`src/rtl/uart_receiver.sv`:
```
// UART receiver: 8 data bits (data[1..7] then data[0]), 2 stop bits, mid-bit sampling,
// with a 4-phase req/ack handshake on the output byte and sticky framing/overrun flags.
module uart_receiver #(
   parameter int CLKS_PER_BIT = 18
) (
   input  logic       clk,
   input  logic       clr,
   input  logic       rcv,
   input  logic       ack,
   output logic [7:0] data,
   output logic       req,
   output logic       ferr,
   output logic       ovr
);

   localparam int TW = $clog2(CLKS_PER_BIT);
   localparam logic [TW-1:0] FULL_LAST = TW'(CLKS_PER_BIT - 1);
   localparam logic [TW-1:0] HALF_LAST = TW'(CLKS_PER_BIT / 2 - 1);

   typedef enum logic [1:0] {IDLE, START, DATA, STOP} rxState_t;
   typedef enum logic [1:0] {HS_IDLE, HS_REQ, HS_WAIT} hsState_t;

   logic [1:0]    r_rstSync;
   logic          w_rstN;
   logic          r_sync1;
   logic          r_sync2;
   logic          w_rs;
   rxState_t      r_rxState;
   rxState_t      w_rxNext;
   logic [TW-1:0] r_timer;
   logic [TW-1:0] w_timerNext;
   logic [2:0]    r_idx;
   logic [2:0]    w_idxNext;
   logic [2:0]    w_bitPos;
   logic          w_sampleEn;
   logic          w_frameDone;
   logic          w_frameErr;
   logic [7:0]    r_shift;
   hsState_t      r_hsState;
   hsState_t      w_hsNext;
   logic          w_load;
   logic          w_ovrSet;
   logic [7:0]    r_data;
   logic          r_ferr;
   logic          r_ovr;

   // clr asserts everything at once but releases on a clock edge, two flops later
   always_ff @(posedge clk or negedge clr) begin
      if (!clr) r_rstSync <= 2'b00;
      else      r_rstSync <= {r_rstSync[0], 1'b1};
   end

   assign w_rstN = r_rstSync[1];

   always_ff @(posedge clk or negedge w_rstN) begin
      if (!w_rstN) begin
         r_sync1 <= 1'b1;
         r_sync2 <= 1'b1;
      end else begin
         r_sync1 <= rcv;
         r_sync2 <= r_sync1;
      end
   end

   assign w_rs = r_sync2;

   always_ff @(posedge clk or negedge w_rstN) begin
      if (!w_rstN) begin
         r_rxState <= IDLE;
         r_timer   <= '0;
         r_idx     <= '0;
      end else begin
         r_rxState <= w_rxNext;
         r_timer   <= w_timerNext;
         r_idx     <= w_idxNext;
      end
   end

   always_comb begin
      w_rxNext    = r_rxState;
      w_timerNext = r_timer + 1'b1;
      w_idxNext   = r_idx;
      w_sampleEn  = 1'b0;
      w_frameDone = 1'b0;
      w_frameErr  = 1'b0;
      case (r_rxState)
         IDLE: begin
            w_timerNext = '0;
            w_idxNext   = '0;
            if (!w_rs) w_rxNext = START;
         end
         START: begin
            if (r_timer == HALF_LAST) begin
               w_timerNext = '0;
               w_rxNext    = w_rs ? IDLE : DATA;
            end
         end
         DATA: begin
            if (r_timer == FULL_LAST) begin
               w_timerNext = '0;
               w_sampleEn  = 1'b1;
               w_idxNext   = r_idx + 1'b1;
               if (r_idx == 3'd7) w_rxNext = STOP;
            end
         end
         STOP: begin
            if (r_timer == FULL_LAST) begin
               w_timerNext = '0;
               w_frameDone = w_rs;
               w_frameErr  = !w_rs;
               w_rxNext    = IDLE;
            end
         end
         default: w_rxNext = IDLE;
      endcase
   end

   // The eighth sample on the wire is bit 0, so positions rotate by one
   assign w_bitPos = (r_idx == 3'd7) ? 3'd0 : r_idx + 3'd1;

   always_ff @(posedge clk or negedge w_rstN) begin
      if (!w_rstN)         r_shift <= '0;
      else if (w_sampleEn) r_shift[w_bitPos] <= w_rs;
   end

   always_ff @(posedge clk or negedge w_rstN) begin
      if (!w_rstN) r_hsState <= HS_IDLE;
      else         r_hsState <= w_hsNext;
   end

   always_comb begin
      w_hsNext = r_hsState;
      w_load   = 1'b0;
      w_ovrSet = 1'b0;
      case (r_hsState)
         HS_IDLE: begin
            if (w_frameDone) begin
               w_load   = 1'b1;
               w_hsNext = HS_REQ;
            end
         end
         HS_REQ: begin
            w_ovrSet = w_frameDone;
            if (ack) w_hsNext = HS_WAIT;
         end
         HS_WAIT: begin
            w_ovrSet = w_frameDone;
            if (!ack) w_hsNext = HS_IDLE;
         end
         default: w_hsNext = HS_IDLE;
      endcase
   end

   always_ff @(posedge clk or negedge w_rstN) begin
      if (!w_rstN) begin
         r_data <= 8'h00;
         r_ferr <= 1'b0;
         r_ovr  <= 1'b0;
      end else begin
         if (w_load)     r_data <= r_shift;
         if (w_frameErr) r_ferr <= 1'b1;
         if (w_ovrSet)   r_ovr  <= 1'b1;
      end
   end

   assign data = r_data;
   assign req  = (r_hsState == HS_REQ);
   assign ferr = r_ferr;
   assign ovr  = r_ovr;

endmodule
```
`config.mk`:
```
export PLATFORM = asap7
export DESIGN_NAME = uart_receiver
export DESIGN_NICKNAME = d
export VERILOG_FILES = /design/src/rtl/uart_receiver.sv
export SDC_FILE = /design/constraint.sdc
export NUM_CORES = 1
export LEC_CHECK = 0
export ABC_AREA = 0
export BUFFER_PORTS_ARGS = -buffer_cell BUFx2_ASAP7_75t_R
export CAP_MARGIN = 15
export CORE_MARGIN = 0.5
export CORE_UTILIZATION = 51
export CORNER = WC
export CTS_BUF_LIST = BUFx8_ASAP7_75t_R
export DETAILED_ROUTE_END_ITERATION = 10
export GPL_TIMING_DRIVEN = 0
export PLACE_DENSITY = 0.71
export SYNTH_ARGS = -nofsm -noshare
export SYNTH_HDL_FRONTEND = slang
export SYNTH_SLANG_ARGS = --single-unit
```
`constraint.sdc`:
```
# times in ps, capacitances in fF
create_clock -name clk -period 670 [get_ports clk]
set_input_delay 0 -clock clk [delete_from_list [all_inputs] [get_ports clk]]
set_output_delay 0 -clock clk [all_outputs]
set_load 1 [all_outputs]
```
Word-level counts from Yosys, hierarchy flattened:

Cells that the tools add are included.

* word-level logic and storage cells: 70
* bits in registers: 34
* input bits: 4

* $lt $le $gt $ge: 2
* mux-type cells: 29
* eq/ne operators: 16
* reductions and logical operators: 10
* add/sub/neg operators: 2

Operator list (count)
* 2-bit two-way mux: 9
* 2-bit inequality test, second input constant: 8
* 5-bit one-hot mux with 3 select lines: 1
* 1-bit two-way mux: 10
* 5-bit two-way mux: 2
* 8-bit bitwise mux: 1
* 2-bit one-hot mux with 4 select lines: 1
* 2-bit == test, second input constant: 3
* 3-bit two-way mux: 2
* 2-bit one-hot mux with 3 select lines: 1
* 3-bit one-hot mux with 2 select lines: 1
* 5-bit by 1-bit adder with 5-bit output, second input constant: 1
* 5-bit by 4-bit == test with 1-bit output, second input constant: 1
* 5-bit == test, second input constant: 1
* 5-bit AND reduction: 1
* 2-bit by 1-bit == test with 1-bit output, second input constant: 2
* 2-bit logical NOT: 2
* 3-bit by 4-bit less-than comparator with 1-bit output, second input constant: 1
* 2-bit OR reduction: 2
* 3-bit by 1-bit adder with 3-bit output, second input constant: 1
* 1-bit demux with 3-bit select: 1
* 3-bit == test, second input constant: 1
* 3-bit by 1-bit greater-or-equal comparator with 1-bit output, second input constant: 1
* 3-bit AND reduction: 1
* 4 further kinds: 4

Logic depth before layout (Yosys ltp):

Gate-level depths: netlist (run 1).

* word-level depth: 7
* gate-level depth with buffers: 6

Worst setup path after synthesis (run 1):

Ideal clock, no wire load.

* path type: register to register
* start: register r_timer[1]
* end: register r_shift[4]
* library setup time: 37.4 ps
* stages on the path, launching flop included: 5
* path slack: 277.4 ps
* arrival: 355.2 ps
* cell sequence: DFFASRHQNx1 NAND2x1 OR5x1 OR5x1 AOI21x1

* cells in the longest elaborated chain, start to end: 3

RTL lines
* from (decl): line 30 `logic [TW-1:0] r_timer;`
* from (signal assigned): line 74 `r_timer <= w_timerNext;`
* 5-bit == test: line 99 `if (r_timer == FULL_LAST) begin`
* 1-bit two-way mux: line 99
* 1-bit two-way mux: line 86 `case (r_rxState)`
* to (signal, indexed assignment): line 123 `else if (w_sampleEn) r_shift[w_bitPos] <= w_rs;`
* to (decl): line 38 `logic [7:0] r_shift;`

No other way between the ends.
A chain may end at the register's enable or synchronous reset.

Final worst setup path (run 1):

Same ends and word-level chain as after synthesis.

==> flow_summary.json, run 1 <==
{
  "status": "complete, no violations",
  "grt_pass1_wl_um": 714,
  "fmax_mhz": 2411,
  "htreeDepth": 2,
  "drive_gt1_frac": 0.3064,
  "gp_congestion": 0.5368,
  "power_leakage_nw": 329.9,
  "ioPinCount": 15,
  "clk_latency_ps": 67,
  "synthAdderAreaFrac": 0,
  "dp_hpwl_um": 305.8,
  "vdd_ir_drop_max_uv": 1129,
  "cts_resized": 0,
  "grt_util_all_layers": 0.08555,
  "criticalPathCategory": "register to register",
  "p_clk_frac": 0.336,
  "area_growth_pct": 24.01,
  "die_w_um": 8.012,
  "post-place-ws_ps": 253.4,
  "endpoint_kind": "register",
  "grt.overflow.total": 0,
  "ys_seq_elements": 34,
  "routedLengthm2_um": 142,
  "syn_avg_cell_area_um2": 0.1484,
  "grt_max_degree": 22,
  "core_um2": 47.02,
  "pwr-share-comb": 0.317,
  "first_iter_violations": 22,
  "finalHoldViolations": 0,
  "power_switching_mw": 0.04140,
  "layout_setup_ws_ps": 255.2,
  "finClkSkew_ps": 3.418,
  "seqPwrFrac": 0.347,
  "fin_crit_ps": 414.8,
  "drv_slew": 0,
  "p_total_mw": 0.1164,
  "drv_cap": 0,
  "power_density_mw_per_mm2": 3744,
  "synthSimpleGateAreaFrac": 0.2186,
  "initial_core_util": 0.5333,
  "synth_compound_area_frac": 0.1645,
  "whs_ps": 12.69,
  "tns_ps": 0,
  "rsz0062_at_grt": "no",
  "num_rows": 25,
  "cp_max_fo": 8,
  "drc": 0,
  "wl_m3_um": 228,
  "ys_types": 24,
  "cts_sinks": 34,
  "fin_util": 0.6614,
  "antenna_cells": 0,
  "wl_um": 412,
  "cts_tree": "done",
  "ys_seq_area_frac": 0.5140,
  "netlist_area_um2": 25.08,
  "intPower_mw": 0.07469,
  "ys_warn_count": 1,
  "synth-xor-area-share": 0.01919,
  "die_h_um": 8.012,
  "io_buffers": 14,
  "synth_comb_area_leader": "simple AND/OR/NAND/NOR gates",
  "max_slew.worst_pin.slew_ps": 96.61,
  "wl_m4_um": 33,
  "switching_share": 0.3556,
  "final_net_count": 238,
  "hold_path.class": "input pin to register",
  "dr.pass1.iters": 4,
  "route.vias.total": 1744,
  "start_kind": "register",
  "wl_per_cell_um": 1.446,
  "setup_violations": 0,
  "max_slew_margin": 0.6981,
  "critPathArrivalTime_ps": 454,
  "vias_per_cell": 6.119,
  "syn_inst": 169,
  "grt_pass1_vias": 1587,
  "root_buffer": "BUFx8",
  "cts_buffers": 5,
  "antenna_left": 0,
  "cts.clk_slew.worst_paths_ps": 22,
  "dieArea_um2": 64.19,
  "required_ps": 709,
  "fin_crit_sh": 0.6192,
  "cts_buffer_depth": 2
}
[routing by layer]
layer	GRT usage	up-vias	share of wire
M7	0	-	0
M6	0	0	0
M5	0.01787	0	0.017
M4	0.02461	14	0.080
M3	0.1791	109	0.55
M2	0.1942	944	0.34
M1	-	677	-
[cell usage after synthesis (all sizes together)]
| cell type | number | area (µm²) |
|---|---|---|
| DFFASRHQN | 34 | 12.89 |
| INV | 27 | 1.181 |
| AOI21 | 15 | 1.750 |
| AND2 | 12 | 1.050 |
| OA21 | 11 | 1.123 |
| BUF | 10 | 0.8748 |
| OR3 | 8 | 0.6998 |
| AND5 | 7 | 0.8165 |
| OR5 | 7 | 0.8165 |
| AO21 | 6 | 0.5249 |
| OR4 | 5 | 0.5103 |
| AND3 | 4 | 0.3499 |
| NAND2 | 4 | 0.3499 |
| NOR2 | 4 | 0.4082 |
| AND4 | 3 | 0.3062 |
| AO22 | 2 | 0.2624 |
| AO32 | 2 | 0.2333 |
| OAI21 | 2 | 0.2333 |
| OR2 | 2 | 0.1750 |
| XOR2 | 2 | 0.3208 |
| TIEHI | 1 | 0.04374 |
| XNOR2 | 1 | 0.1604 |
[power groups by stage]
stage | sequential, mW | combinational (mW) | clock [mW]
2_1_floorplan | 0.0405 | 0.0315 | 0
3_3_place_gp | 0.0410 | 0.0351 | 0
3_5_place_dp | 0.0411 | 0.0358 | 0
4_1_cts | 0.0404 | 0.0367 | 0.0394
5_1_grt | 0.0407 | 0.0388 | 0.0409
6_report | 0.0404 | 0.0369 | 0.0391
[cells by family (layout without fill, tap and decap cells)]
family | after synthesis | after routing
flip-flops | 34 | 34
other | 1 | 35
buffers and inverters | 37 | 69
AO/OA/AOI/OAI | 38 | 38
AND/OR/NAND/NOR | 56 | 56
XOR/XNOR | 3 | 3
[cells in the final DEF (no fill, tap or decap), drive strengths merged, types with 6 or more instances in the layout]
cell type / netlist / final
TIEHI: 1 / 35
OR3: 8 / 8
AOI21: 15 / 15
OA21: 11 / 11
DFFASRHQN: 34 / 34
AND5: 7 / 7
AND2: 12 / 12
OR5: 7 / 7
AO21: 6 / 6
INV: 27 / 30
BUF: 10 / 39
[layout make-up]
class	instances	area (µm²)
repair buffers	24	1.939
fillers	254	15.92
tie cells	35	1.531
flip-flops and latches	34	12.89
multi-input cells	97	10.09
clock buffers	5	0.8748
inverters	27	1.196
clock inverters	3	0.2479
well taps	50	1.458
plain buffers	10	0.8748
[registers in the layout, indices dropped and copies added (netlist names), 2 cells and up]
name	cells
data	8
r_hsState	2
r_idx	3
r_rstSync	2
r_rxState	2
r_shift	8
r_timer	5
[worst max-delay path, cell delays in order, from the launching register on]
cell and delay [ps]:
DFFASRHQNx1 114, NAND2x1 45, OR5x1 109, OR5x1 95, AOI21x1 22
[per-stage QoR]
stage	instances	cell area, µm²
5_1_grt	285	31.10
3_5_place_dp	268	29.32
4_1_cts	285	31.10
3_3_place_gp	267	29.04
2_1_floorplan	203	26.56
6_report	285	31.10
[path summary, 6_finish.rpt]
check	from	to	slack, ps	cells after the start
max in group asynchronous	r_rstSync[1]	r_sync1	477	2
setup / recovery	r_timer[1]	r_shift[4]	255	4
setup reg to reg	r_timer[1]	r_shift[4]	255	4
hold / removal	rcv	r_sync1	13	4
min in group asynchronous	clr	r_rstSync[1]	14	5
hold reg to reg	r_sync1	r_sync2	66	1
[repair_timing]
action	CTS	global route
setup endpoints to repair	0	0
hold buffers	9	0
hold endpoints to repair	5	0
setup buffers	0	0
(Power assumes the default switching activity.)
==> run 2, diff against run 1 <==
Settings changed: ABC_AREA 0 to 1, PLACE_DENSITY 0.71 to 0.74.
Clock period 670 ps to 340 ps, I/O delays scaled along.
==> flow_summary.json, run 2 <==
{
  "required_ps": 375,
  "area_growth_pct": 38.02,
  "synth_top_area_share": 0.4892,
  "cts.clk_slew.worst_paths_ps": 22,
  "io_buffers": 14,
  "cts_sinks": 34,
  "dp_hpwl_um": 277.7,
  "setup_violations": 7,
  "drv_cap": 0,
  "die_w_um": 8.187,
  "vias_per_cell": 5.331,
  "grt_max_degree": 22,
  "criticalPathCategory": "register to register",
  "synth_ff_type": "DFFASRHQNx1",
  "layout_common_cells": "43 x BUFx2, 35 x TIEHIx1, 34 x DFFASRHQNx1",
  "rsz0062_at_grt": "yes",
  "netlist_area_um2": 26.35,
  "power_leakage_nw": 434.6,
  "violations": "setup timing",
  "synth_commonest_cells": "35 x INVx1, 34 x DFFASRHQNx1, 24 x NAND2x1, 24 x OAI21x1, 9 x NOR2x1",
  "syn_inst": 180,
  "grt_util_all_layers": 0.08313,
  "fin_crit_ps": 342.4,
  "tns_ps": -7.890,
  "core_um2": 50.04,
  "endpoint_kind": "register",
  "layout_setup_ws_ps": -2.387,
  "hold_path.class": "input pin to async pin",
  "fin_crit_sh": 1.007,
  "start_kind": "register",
  "async_flop_share": 1.000,
  "ys_seq_area_frac": 0.4892,
  "cts_buffer_depth": 2,
  "rrSetupSlack_ps": -2,
  "gp_congestion": 0.5308,
  "first_iter_violations": 25,
  "fmax_mhz": 2921,
  "reg2reg_from": "r_timer[1]",
  "ys_warn_count": 1,
  "yosysTopAreaCell": "DFFASRHQNx1",
  "max_slew_margin": 0.7040,
  "num_rows": 26,
  "htreeDepth": 2,
  "fin_area_um2": 36.36,
  "vdd_ir_drop_max_uv": 2326,
  "critPathLaunch": "r_timer[1]",
  "cp_max_fo": 5,
  "ys_types": 25,
  "dr.pass1.iters": 4,
  "layout_commonest_cell": "BUFx2",
  "power_density_mw_per_mm2": 6849,
  "antenna_left": 0,
  "drc": 0,
  "ys_top_cells_by_area": "DFFASRHQNx1 49%, OAI21x1 11%, NAND2x1 8.0%",
  "r2r_end": "data[0]",
  "status": "finished with violations",
  "yosysMostFrequentCell": "INVx1",
  "max_slew.worst_pin.slew_ps": 94.71,
  "die_h_um": 8.187,
  "grt_pass1_wl_um": 699,
  "wl_per_cell_um": 1.246,
  "root_buffer": "BUFx8",
  "grt.overflow.total": 0,
  "final_net_count": 280,
  "clk_latency_ps": 67,
  "finClkSkew_ps": 3.358,
  "dieArea_um2": 67.03,
  "cts_tree": "done",
  "nFillCells": 241,
  "wl_um": 410,
  "p_total_mw": 0.2491,
  "cts_buffers": 5,
  "ys_seq_elements": 34,
  "post_dp_cell_area_um2": 30.68,
  "initial_core_util": 0.5265,
  "syn_avg_cell_area_um2": 0.1464,
  "antenna_cells": 0,
  "drive_gt1_frac": 0.3791,
  "ioPinCount": 15,
  "route.vias.total": 1754,
  "critPathArrivalTime_ps": 377,
  "grt_pass1_vias": 1651,
  "finalHoldViolations": 0,
  "drv_slew": 0,
  "reg2reg_depth": 6
}
-- run 2: cell types whose count changed after synthesis, moves of 4 or more --
cell | before | now
NAND3x1 | 0 | 7
NAND2x1 | 4 | 24
INVx1 | 27 | 35
AND2x2 | 12 | 4
OAI21x1 | 2 | 24
AOI21x1 | 15 | 3
NOR2x1 | 3 | 9
AND5x1 | 7 | 0
OR4x1 | 5 | 0
BUFx2 | 8 | 1
OR5x1 | 7 | 0
OA21x2 | 11 | 3
NAND2x2 | 0 | 4
-- run 2: cells by family (layout without fill, tap and decap cells) --
logic type      count (synthesis)  after routing  share of synthesized area
simple gates                   65             65                     0.2584
compound gates                 36             36                     0.1533
xor+xnor                        2              2                    0.01217
other cells                     1             35                   0.001660
buf+inv                        42            105                    0.08522
flops                          34             34                     0.4892
-- run 2: timing repair --
item | 4_1_cts | 5_1_grt
setup buffers | 24 | 6
endpoints found under the hold margin | 5 | 0
setup endpoints to repair | 21 | 21
cloned | 1 | 0
hold buffers | 9 | 0
pin swaps | 11 | 9
gates resized for setup | 23 | 12
-- run 2: area by class of cell --
class | instances | area [µm²] | area share
sequential | 34 | 12.89 | 0.3545
multi-input combinational | 103 | 12.25 | 0.3368
timing repair buffer | 55 | 4.753 | 0.1307
inverter | 38 | 1.793 | 0.04932
tie | 35 | 1.531 | 0.04210
tap | 52 | 1.516 | 0.04170
clock buffer | 5 | 0.8748 | 0.02406
buffer | 4 | 0.5686 | 0.01564
clock inverter | 3 | 0.1895 | 0.005213
-- run 2: worst max path at each step --
stage | to | slack [ps]
6_report | data[0] | -2
3_5_place_dp | data[5] | -62
5_1_grt | r_rxState[1] | -14
3_3_place_gp | data[5] | -58
4_1_cts | r_shift[4] | -2
2_1_floorplan | data[0] | -35
-- run 2: layer usage --
layer | global-route usage | up-vias | wire, µm
M1 | - | 707 | -
M2 | 0.1695 | 975 | 141
M3 | 0.1839 | 57 | 234
M4 | 0.02466 | 15 | 24
M5 | 0.02645 | 0 | 10
M6 | 0 | 0 | 0
M7 | 0 | - | 0
-- run 2: power breakdown --
| group | leakage, nW | internal [mW] | switching [mW] |
|---|---|---|---|
| Clock | 19.0 | 0.0412 | 0.0324 |
| Sequential | 65.7 | 0.0688 | 0.00699 |
| Combinational | 350 | 0.0407 | 0.0586 |
| Total | 435 | 0.151 | 0.0980 |
-- run 2: critical path, stage by stage, from the launching register on --
cell and delay (ps):
DFFASRHQNx1 114, NAND3x2 43, NOR2x2 31, NAND2x2 30, NOR2x2 32, BUFx6f 41, OAI21x1 19
-- run 2: through the flow --
stage | setup WS, ps | instances | hold WS [ps] | utilization
after floorplan | -35.39 | 214 | -28.25 | -
after global placement | -57.71 | 280 | -7.702 | 0.6075
after detailed placement | -61.71 | 281 | -7.352 | 0.6131
after CTS | -2.480 | 323 | 9.571 | 0.7066
after global routing | -14.17 | 329 | 9.681 | 0.7267
final | -2.387 | 329 | 10.44 | 0.7267
==> run 3, diff against run 2 <==
Settings changed: PLACE_DENSITY 0.74 to 0.71, TNS_END_PERCENT from default to 1.
Clock period 340 ps to 420 ps, I/O delays scaled along.
==> flow_summary.json, run 3 (synthesis results as in run 2) <==
{
  "wl_per_cell_um": 1.160,
  "dp_cells": 281,
  "vias_per_cell": 5.273,
  "dp_hpwl_um": 269.4,
  "setup_violations": 0,
  "drc": 0,
  "status": "complete, no violations",
  "fin_crit_ps": 405.4,
  "cts_resized": 0,
  "cp_max_fo": 10,
  "initial_core_util": 0.5265,
  "finalHoldViolations": 0,
  "finClkSkew_ps": 2.816,
  "critPathArrivalTime_ps": 439,
  "wl_um": 348,
  "drv_slew": 0,
  "fmax_mhz": 2467,
  "root_buffer": "BUFx8",
  "antenna_cells": 0,
  "grt_max_degree": 21,
  "grt.overflow.total": 0,
  "layout_common_cells": "35 x INVx1, 35 x TIEHIx1, 34 x DFFASRHQNx1",
  "grt_pass1_wl_um": 621,
  "io_buffers": 14,
  "max_slew_margin": 0.6773,
  "first_iter_violations": 15,
  "nFillCells": 282,
  "gp_congestion": 0.5214,
  "area_growth_pct": 23.74,
  "die_w_um": 8.187,
  "dieArea_um2": 67.03,
  "power_leakage_nw": 339.6,
  "num_rows": 26,
  "tns_ps": 0,
  "hold_path.class": "input pin to async pin",
  "antenna_left": 0,
  "cts_sinks": 34,
  "htreeDepth": 2,
  "power_density_mw_per_mm2": 5672,
  "cts_tree": "done",
  "dr.pass1.iters": 2,
  "grt_util_all_layers": 0.07363,
  "max_slew.worst_pin.slew_ps": 103.3,
  "route.vias.total": 1582,
  "endpoint_kind": "register",
  "cts.clk_slew.worst_paths_ps": 21,
  "criticalPathCategory": "register to register",
  "grt_pass1_vias": 1502,
  "rsz0062_at_grt": "no",
  "whs_ps": 11.24,
  "clk_latency_ps": 66,
  "drive_gt1_frac": 0.2379,
  "ioPinCount": 15,
  "core_um2": 50.04,
  "drv_cap": 0,
  "die_h_um": 8.187,
  "cts_buffer_depth": 2,
  "fin_crit_sh": 0.9653,
  "cts_buffers": 5,
  "required_ps": 454,
  "reg2reg_depth": 6,
  "vdd_ir_drop_max_uv": 1622,
  "final_net_count": 251,
  "start_kind": "register",
  "instances_no_fill": 300
}
run 3: repair_timing:
item / 4_1_cts / 5_1_grt
hold endpoints to repair: 5 / 0
endpoints found under the setup margin: 0 / 2
setup buffers: 0 / 2
hold buffers: 9 / 0
run 3: path summary, 6_finish.rpt:
path                                   start           end  slack, ps
max in group asynchronous       r_rstSync[1]    r_shift[0]        237
worst max-delay path              r_timer[2]       data[3]         15
worst min register to register       r_sync1       r_sync2         69
min in group clk                         rcv       r_sync1         13
worst min-delay path                     clr  r_rstSync[1]         11
worst max register to register    r_timer[2]       data[3]         15
run 3: per-stage QoR:
step / worst slack, ps / util / power [mW] / instance area (µm²)
2_1_floorplan: 39.81 / - / 0.1126 / 27.83
3_3_place_gp: 5.992 / 0.6069 / 0.1180 / 30.37
3_5_place_dp: 6.281 / 0.6125 / 0.1188 / 30.65
4_1_cts: 5.685 / 0.6486 / 0.1834 / 32.46
5_1_grt: 0.7685 / 0.6515 / 0.1922 / 32.60
6_report: 14.59 / 0.6515 / 0.1849 / 32.60
run 3: final cells by class:
cell class                      instances  area, µm²  share of cell area
Buffer                                  4     0.5103             0.01565
Clock buffer                            6      1.050             0.03220
Clock inverter                          2     0.1021            0.003131
Inverter                               38      1.750             0.05367
Multi-Input combinational cell        103      11.17              0.3426
Sequential cell                        34      12.89              0.3953
Tap cell                               52      1.516             0.04651
Tie cell                               35      1.531             0.04696
Timing Repair Buffer                   26      2.085             0.06395
run 3: power breakdown:
part	internal (mW)	total, mW	switching [mW]
clock network	0.0386	0.0634	0.0247
logic	0.0207	0.0560	0.0351
registers	0.0557	0.0655	0.00974
run 3: routing by layer:
metal,part of all wire,GRT usage,routed length [µm]
M7,0,0,0
M6,0,0,0
M5,0.026,0.02258,9
M4,0.046,0.02404,16
M3,0.52,0.1464,180
M2,0.41,0.1693,142
run 3: worst max-delay path, stage by stage (launching register included):
cell,delay (ps)
DFFASRHQNx1,129
NAND3x2,50
NOR2x2,46
NAND2x2,36
NOR2x2,43
BUFx12f,44
OAI21x1,20
